**src/rtl/mem_pkg.sv**
```systemverilog
// rtl/mem_pkg.sv - shared defaults and pointer-width helper for sync_mem and its controllers
package mem_pkg;

  // Default geometry: 2**DEPTH entries of WIDTH bits
  localparam int DEFAULT_DEPTH = 4;
  localparam int DEFAULT_WIDTH = 4;

  // FIFO pointers carry one extra wrap bit above the memory address
  function automatic int ptr_width(input int depth);
    return depth + 1;
  endfunction

endpackage

```
**src/rtl/sync_mem_fifo_ctrl.sv**
```systemverilog
// rtl/sync_mem_fifo_ctrl.sv - valid/ready FIFO controller driving a two-port synchronous memory
module sync_mem_fifo_ctrl
  import mem_pkg::*;
#(
  parameter int DEPTH = DEFAULT_DEPTH,
  parameter int WIDTH = DEFAULT_WIDTH
) (
  input  logic             clock,
  input  logic             reset,
  input  logic             flush,
  input  logic             inValid,
  output logic             inReady,
  input  logic [WIDTH-1:0] inData,
  output logic             outValid,
  input  logic             outReady,
  output logic [WIDTH-1:0] outData,
  output logic [DEPTH:0]   count,
  output logic             full,
  output logic             empty,
  output logic             memWriteEnable0,
  output logic [WIDTH-1:0] memWriteData0,
  output logic [DEPTH-1:0] memAddress0,
  output logic             memWriteEnable1,
  output logic [WIDTH-1:0] memWriteData1,
  output logic [DEPTH-1:0] memAddress1,
  input  logic [WIDTH-1:0] memReadData1
);

  localparam int PW = ptr_width(DEPTH);
  localparam logic [PW-1:0] CAPACITY = {1'b1, {DEPTH{1'b0}}};
  localparam logic [PW-1:0] PTR_ONE  = {{(PW-1){1'b0}}, 1'b1};

  logic [PW-1:0] wr_ptr;
  logic [PW-1:0] rd_ptr;
  logic [PW-1:0] wr_ptr_next;
  logic [PW-1:0] rd_ptr_next;
  logic          out_valid_q;
  logic          out_valid_next;
  logic          push;
  logic          pop;

  // Status derived purely from registered pointers, so inReady never depends on outReady
  always_comb begin
    count   = wr_ptr - rd_ptr;
    full    = (count == CAPACITY);
    empty   = (count == '0);
    inReady = !full;
  end

  // Handshake qualification; flush suppresses both sides for its cycle
  always_comb begin
    push = inValid && inReady && !flush;
    pop  = out_valid_q && outReady && !flush;
  end

  // Pointer advance and head-valid prediction; the head check uses the pre-push write
  // pointer because the memory returns the old word on a same-address write/read edge
  always_comb begin
    wr_ptr_next    = push ? (wr_ptr + PTR_ONE) : wr_ptr;
    rd_ptr_next    = pop  ? (rd_ptr + PTR_ONE) : rd_ptr;
    out_valid_next = ((wr_ptr - rd_ptr_next) != '0);
  end

  // Controller state: async reset and sync flush both return to the empty FIFO
  always_ff @(posedge clock or posedge reset) begin
    if (reset) begin
      wr_ptr      <= '0;
      rd_ptr      <= '0;
      out_valid_q <= 1'b0;
    end else if (flush) begin
      wr_ptr      <= '0;
      rd_ptr      <= '0;
      out_valid_q <= 1'b0;
    end else begin
      wr_ptr      <= wr_ptr_next;
      rd_ptr      <= rd_ptr_next;
      out_valid_q <= out_valid_next;
    end
  end

  // Memory port drive: port 0 writes on push, port 1 prefetches the next head address
  always_comb begin
    memWriteEnable0 = push;
    memAddress0     = push ? wr_ptr[DEPTH-1:0] : '0;
    memWriteData0   = push ? inData : '0;
    memWriteEnable1 = 1'b0;
    memWriteData1   = '0;
    memAddress1     = rd_ptr_next[DEPTH-1:0];
  end

  // Consumer side: head data comes straight from the registered memory read
  always_comb begin
    outValid = out_valid_q;
    outData  = memReadData1;
  end

endmodule

```
**config.mk**
```make
export PLATFORM = asap7
export DESIGN_NAME = sync_mem_fifo_ctrl
export DESIGN_NICKNAME = d
export VERILOG_FILES = /design/src/rtl/mem_pkg.sv /design/src/rtl/sync_mem_fifo_ctrl.sv
export SDC_FILE = /design/constraint.sdc
export NUM_CORES = 1
export LEC_CHECK = 0
export BUFFER_PORTS_ARGS = -buffer_cell BUFx2_ASAP7_75t_R
export CORE_MARGIN = 3
export CORE_UTILIZATION = 47
export CORNER = TC
export CTS_BUF_LIST = BUFx8_ASAP7_75t_R
export DETAILED_ROUTE_END_ITERATION = 16
export GPL_ROUTABILITY_DRIVEN = 0
export PLACE_DENSITY = 0.8
export SLEW_MARGIN = 15
export SYNTH_ARGS = -nofsm -noshare
export SYNTH_HDL_FRONTEND = slang
export SYNTH_SLANG_ARGS = --single-unit
```
**constraint.sdc**
```tcl
# times in ps, capacitances in fF
create_clock -name clock -period 360 [get_ports clock]
set_input_delay 54 -clock clock [delete_from_list [all_inputs] [get_ports clock]]
set_output_delay 54 -clock clock [all_outputs]
set_load 2 [all_outputs]
```
==> results of run 1 <==
[worst paths after layout]
kind                            cells past startpoint               end  slack (ps)
worst max-delay path                               10  memWriteData0[2]         -33
worst min-delay path                                2         rd_ptr[3]          32
worst max register to register                     10         wr_ptr[4]          35
worst min register to register                      2         rd_ptr[4]          79
max in group asynchronous                           2         rd_ptr[1]         308
min in group clock                                  2          outValid          39
[critical path, stage by stage, from the launching register on]
cell         delay (ps)
DFFASRHQNx1          63
INVx2                15
NAND2x2              16
INVx2                13
FAx1                 27
MAJx2                35
AO21x1               23
AND3x4               35
NOR3x2               18
AND2x2               30
BUFx6f               18
[logic make-up (layout without fill, tap and decap cells)]
logic type,after synthesis,in the layout
flip-flops,11,11
AND/OR/NAND/NOR,41,42
buffers and inverters,31,67
AO/OA/AOI/OAI,22,22
other,2,16
adder cells (fa/ha/maj),3,3
XOR/XNOR,11,11
[cell type report]
| type | instances | area, um^2 |
|---|---|---|
| clock buffer | 3 | 0.5249 |
| clock inverter | 1 | 0.04374 |
| fill | 154 | 9.390 |
| inverter | 17 | 0.7727 |
| multi-input combinational | 78 | 9.215 |
| sequential | 11 | 4.170 |
| tap | 40 | 1.166 |
| tie | 16 | 0.6998 |
| timing repair buffer | 46 | 4.345 |
[layer usage]
metal | vias up | part of all wire | global-route usage
M1 | 468 | - | -
M2 | 621 | 0.31 | 0.07170
M7 | - | 0 | 0
M4 | 25 | 0.15 | 0.01989
M6 | 0 | 0 | 0.0004411
M5 | 2 | 0.089 | 0.02773
M3 | 87 | 0.45 | 0.07272
[repair_timing]
action | 4_1_cts | 5_1_grt
pin swaps | 13 | 3
endpoints found under the setup margin | 12 | 12
gates cloned | 1 | 0
gates resized for setup | 24 | 4
endpoints found under the hold margin | 0 | 0
setup buffers | 3 | 3
[flip-flops by register name, indices dropped and copies added (netlist names)]
signal,count
rd_ptr,5
outValid,1
wr_ptr,5
[where the power goes]
group	switching, W	internal [W]	total (W)
registers	0.00000123	0.0000229	0.0000242
logic	0.0000192	0.0000189	0.0000382
clock network	0.0000136	0.0000287	0.0000423
[layout by cell type (no fill, tap or decap), drive strengths merged, types with 6 or more instances in the layout]
cell type,Yosys,layout
AO21,6,6
BUF,14,49
TIEHI,1,11
AND2,17,17
OAI21,6,6
XNOR2,7,7
INV,17,18
DFFASRHQN,11,11
[through the flow]
| step | cells | total power, W | hold WS (ps) |
|---|---|---|---|
| 2_1_floorplan | 135 | 0.00004959 | 49.12 |
| 3_3_place_gp | 201 | 0.00005600 | 76.83 |
| 3_5_place_dp | 201 | 0.00005656 | 78.07 |
| 4_1_cts | 209 | 0.0001026 | 31.82 |
| 5_1_grt | 212 | 0.0001083 | 34.60 |
| 6_report | 212 | 0.0001046 | 31.88 |
==> impl_metrics.ini, run 1 <==
[synth]
synth_fa_ha_area_frac = 0.03110
syn_area_um2 = 15.00
synth-simple-area-share = 0.2643
syn_avg_cell_area_um2 = 0.1240
ys_ff_latch = 11
synthArstFlopShare = 1.000
synth_top_cell_by_area = DFFASRHQNx1
netlist_instances = 121
yosys_most_used_dff = DFFASRHQNx1
synth_comb_area_leader = simple AND/OR/NAND/NOR gates
synth_area_leaders = DFFASRHQNx1 28%, AND2x2 9.9%, XNOR2x2 7.5%, INVx1 5.0%, BUFx2 4.9%
ys_types = 28
synth_xor_xnor_area_share = 0.1176
synth_top_cells_by_count = 17 x AND2x2, 17 x INVx1, 11 x DFFASRHQNx1
synth-compound-area-share = 0.1623
ys_warn_count = 1
synth.top_cell.area_share = 0.2779
ys_seq_area_frac = 0.2779

[detailed_routing]
viasPerCell = 5.675
remaining_drc_errors = 0
wl_m4_um = 65
wl_per_cell_um = 2.075
vias = 1203
detail-route-antenna-nets = 0
m3_length_um = 200
drt-total-wl_um = 440
wl_m2_um = 135
drtIter0Drc = 10
drt_first_pass_iters = 4

[sta]
finalSetupTns_ps = -337.0
setup_violations = 11
hold_violations = 0
tightestPinTransition_ps = 95.70
fin_crit_ps = 393.2
fin_crit_sh = 1.092
rsz0062_at_grt = yes
skew_ps = 1.033
relSlewSlack = 0.7009
slew_violations = 0
clock.fmax_mhz = 2543
setup_ws_ps = -33.19

[clock_network]
clk_latency_ps = 43
htree_num_levels = 1
numCtsBuffers = 3
hold_buffers = 0
cts_tree = built
clockRootBuffer = BUFx8
clockBufferDepth = 2
clk_pin_slew_worst_paths_ps = 12
clock-sinks = 11

[pwr]
ir_drop_mv = 3.307
powerDensity_nw_per_um2 = 4998
p_leak_nw = 21.91

[worst_setup_path]
cp_max_fo = 5
end_kind = output pin
worstPathArrival_ps = 339
start_kind = register
r2r_start = rd_ptr[0]
cp-startpoint = rd_ptr[0]
critPathKind = register to output pin
crit_required_ps = 306

[layout]
antenna_cells = 0
drive_gt1_frac = 0.5407
stdcell_area_um2 = 20.94
final_core_utilization = 0.6904
nets = 187
syn2layout_area_growth_pct = 39.55

[die]
fp.dieH_um = 11.65
die_w_um = 11.65
rows = 20
dieArea_um2 = 135.7
start_util = 0.4947
core_area_um2 = 30.33
ios = 44

[placed_design]
io_buffers = 30
hpwl_um = 349.1
pre_cts_slack_ps = -5.073
dpl-instance-area_um2 = 18.49

[run]
cap_violations = 0

[hold_path]
min_path_type = input port to asynchronous set/reset pin

[global_routing]
grt_pass1_vias = 1171
grt_pass1_wl_um = 656
grt_start_max_net_pins = 13
track_usage = 0.03900
overflow = 0

[run_status]
violations = negative setup slack
status = complete, but fails checks
Power figures use the tool's default switching activity.
==> run 2: changes to the inputs <==
--- a/config.mk
+++ b/config.mk
@@ -7,12 +7,12 @@
 export LEC_CHECK = 0
 export BUFFER_PORTS_ARGS = -buffer_cell BUFx2_ASAP7_75t_R
 export CORE_MARGIN = 3
-export CORE_UTILIZATION = 47
+export CORE_UTILIZATION = 52
 export CORNER = TC
 export CTS_BUF_LIST = BUFx8_ASAP7_75t_R
 export DETAILED_ROUTE_END_ITERATION = 16
 export GPL_ROUTABILITY_DRIVEN = 0
-export PLACE_DENSITY = 0.8
+export PLACE_DENSITY = 0.84
 export SLEW_MARGIN = 15
 export SYNTH_ARGS = -nofsm -noshare
 export SYNTH_HDL_FRONTEND = slang
==> constraint.sdc (replaced) <==
# times in ps, capacitances in fF
create_clock -name clock -period 396 [get_ports clock]
set_input_delay 59.4 -clock clock [delete_from_list [all_inputs] [get_ports clock]]
set_output_delay 59.4 -clock clock [all_outputs]
set_load 2 [all_outputs]
==> run 2 against run 1 <==
Net effect: the run still ends with negative setup slack unresolved; cell area fell by 3.6%; clock power decreased by 9.0%; combinational power fell by 16%; sequential power is 9.1% lower; final cell count is 4.2% lower; global-route usage down 0.31 points; critical path type unchanged; largest power group unchanged.
==> impl_metrics.ini, run 2 (synthesized netlist as in run 1, its figures left out) <==
[layout]
final_cells = 203
nFillCells = 120
nets = 180
syn2layout_area_growth_pct = 34.50
antenna_cells = 0
layout_common_cells = 22 x BUFx2, 16 x INVx1, 14 x AND2x2
drive_gt1_frac = 0.5212
layout_commonest_cell = BUFx2

[sta]
tightestPinTransition_ps = 96.78
relSlewSlack = 0.6976
hold_violations = 0
fin_crit_sh = 1.015
fin_crit_ps = 402.0
rsz0062_at_grt = yes
skew_ps = 0.9549
clock.fmax_mhz = 2487
finalSetupTns_ps = -35.34
setup_ws_ps = -6.037
slew_violations = 0
worst_hold_slack_ps = 37.97
setup_violations = 9

[pwr]
ir_drop_mv = 2.727
p_leak_nw = 20.42
powerDensity_nw_per_um2 = 4593
power.total_w = 0.00009267

[detailed_routing]
drtIter0Drc = 25
vias = 1219
drt_first_pass_iters = 2
remaining_drc_errors = 0
drt-total-wl_um = 396
wl_per_cell_um = 1.951
viasPerCell = 6.005
detail-route-antenna-nets = 0

[worst_setup_path]
cp_slowest_cell = DFFASRHQNx1
crit_required_ps = 337
start_kind = register
path_delay_family = simple AND/OR/NAND/NOR gates
critPathMaxStageDelay_ps = 62
worstPathArrival_ps = 343
crit_chain = INVx2 > NAND2x2 > INVx2 > FAx1 > MAJx2 > AO21x1 > AND3x4 > NOR3x2 > AND2x2 > BUFx6f
cp_max_fo = 5
crit_top_cell = INVx2
critPathKind = register to output pin
end_kind = output pin
crit_buf_inv = 3

[clock_network]
clockRootBuffer = BUFx8
clk_pin_slew_worst_paths_ps = 12
hold_buffers = 0
clock-sinks = 11
htree_num_levels = 1
cts_tree = built
clk_latency_ps = 42
clockBufferDepth = 2
numCtsBuffers = 3

[placed_design]
io_buffers = 30
pre_cts_slack_ps = 20.18
hpwl_um = 309.8
dp_cells = 195

[global_routing]
grt_start_max_net_pins = 13
track_usage = 0.03590
grt_pass1_wl_um = 578
overflow = 0
grt_pass1_vias = 1120

[run_status]
violations = negative setup slack
status = complete, but fails checks

[run]
cap_violations = 0

[die]
rows = 19
fp.dieH_um = 11.37
core_area_um2 = 27.43
dieArea_um2 = 129.3
die_w_um = 11.37
start_util = 0.5471
ios = 44

[hold_path]
min_path_type = input port to asynchronous set/reset pin
run 2: changes by cell type in the layout (fill, tap and decap cells not counted):
cell	before	now
BUFx2	20	22
AND2x2	15	14
BUFx6f	10	8
BUFx3	15	8
AND2x4	2	3
run 2: final cells by class:
class	count	area, um^2	share of cell area
clock buffers	3	0.5249	0.02601
flip-flops and latches	11	4.170	0.2066
tie cells	16	0.6998	0.03468
multi-input cells	78	9.273	0.4595
repair buffers	39	3.587	0.1777
inverters	17	0.7727	0.03829
well taps	38	1.108	0.05491
clock inverters	1	0.04374	0.002168
run 2: path summary, 6_finish.rpt:
kind	startpoint	end	slack (ps)	cells after the start
setup / recovery	rd_ptr[0]	memAddress0[2]	-6	10
hold / removal	reset	wr_ptr[3]	38	2
setup reg to reg	rd_ptr[0]	wr_ptr[4]	68	10
hold reg to reg	rd_ptr[4]	rd_ptr[4]	80	2
max in group asynchronous	reset	outValid	339	2
min in group clock	flush	outValid	44	2
run 2: power by group:
group / leakage [nW] / switching [W] / internal, W / total, W
Sequential: 1.60 / 0.00000121 / 0.0000208 / 0.0000220
Clock: 0.742 / 0.0000124 / 0.0000261 / 0.0000385
Combinational: 18.1 / 0.0000167 / 0.0000154 / 0.0000322
run 2: per-stage QoR:
step	util	instance area (um^2)
after floorplan	-	15.62
after global placement	0.6587	18.06
after detailed placement	0.6587	18.06
after CTS	0.7177	19.68
after global routing	0.7358	20.18
final	0.7358	20.18
run 2: repair_timing:
action / in CTS / in global routing
setup buffers: 0 / 3
resized for setup: 22 / 4
hold endpoints to repair: 0 / 0
pin swaps: 14 / 8
setup endpoints to repair: 11 / 11
cloned: 1 / 0
run 2: routing by layer:
layer | global-route usage | wire [um] | part of all wire
M2 | 0.07106 | 131 | 0.33
M3 | 0.06896 | 190 | 0.48
M4 | 0.02021 | 58 | 0.15
M5 | 0.01529 | 17 | 0.043
M6 | 0 | 0 | 0
M7 | 0 | 0 | 0
==> run 3: changes to the inputs <==
--- a/config.mk
+++ b/config.mk
@@ -12,6 +12,7 @@
 export CTS_BUF_LIST = BUFx8_ASAP7_75t_R
 export DETAILED_ROUTE_END_ITERATION = 16
 export GPL_ROUTABILITY_DRIVEN = 0
+export MAX_ROUTING_LAYER = M5
 export PLACE_DENSITY = 0.84
 export SLEW_MARGIN = 15
 export SYNTH_ARGS = -nofsm -noshare
==> run 3 against run 2 <==
Net effect: the run still ends with negative setup slack unresolved; clock skew rose by 0.57 ps; flip-flop and latch count unchanged; final cell count is 0.49% higher; first-iteration DRC count is 28% higher.
==> impl_metrics.ini, run 3 (synthesized netlist as in run 1, its figures left out) <==
[run_status]
status = complete, but fails checks
violations = negative setup slack

[detailed_routing]
drtIter0Drc = 32
drt_first_pass_iters = 2
drt-total-wl_um = 399
wl_per_cell_um = 1.956
viasPerCell = 5.873
vias = 1198
remaining_drc_errors = 0
detail-route-antenna-nets = 0

[global_routing]
grt_pass1_vias = 1139
grt_pass1_wl_um = 600
overflow = 0
track_usage = 0.04810
grt_start_max_net_pins = 13

[worst_setup_path]
start_kind = register
r2r_slack_ps = 70
end_kind = output pin
crit_end = memAddress0[3]
cp_max_fo = 5
cp-startpoint = rd_ptr[0]
r2r_start = rd_ptr[0]
reg2reg_depth = 10
worstPathArrival_ps = 339
r2r_end = wr_ptr[4]
crit_required_ps = 337
critPathKind = register to output pin

[sta]
slew_violations = 0
setup_ws_ps = -2.275
setup_violations = 6
clock.fmax_mhz = 2511
hold_violations = 0
rsz0062_at_grt = yes
skew_ps = 1.523
tightestPinTransition_ps = 99.44
fin_crit_ps = 398.3
fin_crit_sh = 1.006
finalSetupTns_ps = -10.50
relSlewSlack = 0.6893

[layout]
drive_gt1_frac = 0.5241
layout_commonest_cell = BUFx2
syn2layout_area_growth_pct = 33.62
ff_latch_area_um2 = 4.170
stdcell_area_um2 = 20.05
antenna_cells = 0
multi_input_area_um2 = 9.040
final_cells = 204
layout_common_cells = 22 x BUFx2, 17 x AND2x2, 15 x INVx1
nets = 181
nFillCells = 135

[placed_design]
dpl-instance-area_um2 = 18.06
io_buffers = 30
hpwl_um = 320.4
pre_cts_slack_ps = 20.63
dp_cells = 195

[die]
die_w_um = 11.37
start_util = 0.5471
ios = 44
rows = 19
fp.dieH_um = 11.37
dieArea_um2 = 129.3
core_area_um2 = 27.43

[clock_network]
clockRootBuffer = BUFx8
htree_num_levels = 1
clk_pin_slew_worst_paths_ps = 12
clockBufferDepth = 2
clk_latency_ps = 43
numCtsBuffers = 3
cts_tree = built
clock-sinks = 11
hold_buffers = 0

[pwr]
powerDensity_nw_per_um2 = 4639
p_leak_nw = 20.18
ir_drop_mv = 2.699
power.total_w = 0.00009300

[hold_path]
min_path_type = input port to asynchronous set/reset pin

[run]
cap_violations = 0
## run 3: worst max-delay path: stages (launching register included)
cell         delay, ps
DFFASRHQNx1         62
INVx2               12
NAND2x1             17
INVx2               14
FAx1                31
MAJx2               34
AO21x1              24
AND3x4              35
NOR3x2              18
AND2x2              29
BUFx6f              17
## run 3: report_power, final
| group | total (W) | internal [W] | switching [W] |
|---|---|---|---|
| clock | 0.0000391 | 0.0000263 | 0.0000128 |
| sequential | 0.0000220 | 0.0000208 | 0.00000117 |
| combinational | 0.0000319 | 0.0000153 | 0.0000165 |
| total | 0.0000930 | 0.0000624 | 0.0000306 |
## run 3: repair_timing
item,in CTS,in global routing
endpoints found under the setup margin,11,11
pin swaps,13,1
cloned,1,0
setup buffers,2,2
gates resized for setup,22,0
## run 3: per-stage QoR
stage	hold WS, ps	util
2_1_floorplan	54.52	-
3_3_place_gp	78.77	0.6587
5_1_grt	41.74	0.7310
4_1_cts	38.44	0.7246
3_5_place_dp	80.67	0.6587
6_report	38.76	0.7310
## run 3: cell type report
type                       instances  share of cell area
multi-input combinational         78              0.4509
sequential                        11              0.2080
timing repair buffer              40              0.1833
tap                               38             0.05527
inverter                          17             0.03855
tie                               16             0.03491
clock buffer                       3             0.02618
clock inverter                     1            0.002909
## run 3: worst min path at each step
stage	from	endpoint	slack, ps	cells after the start
2_1_floorplan	flush	outValid	55	1
3_3_place_gp	rd_ptr[4]	rd_ptr[4]	79	2
3_5_place_dp	rd_ptr[4]	rd_ptr[4]	81	2
4_1_cts	reset	wr_ptr[1]	38	2
5_1_grt	reset	wr_ptr[1]	42	2
6_report	reset	wr_ptr[3]	39	2
## run 3: per-layer routing
layer / vias to the layer above / wire [um] / global-route usage
M1: 456 / - / -
M2: 639 / 133 / 0.07318
M3: 81 / 186 / 0.07254
M4: 22 / 58 / 0.01831
M5: 0 / 20 / 0.01625
M6: 0 / 0 / -
M7: - / 0 / -
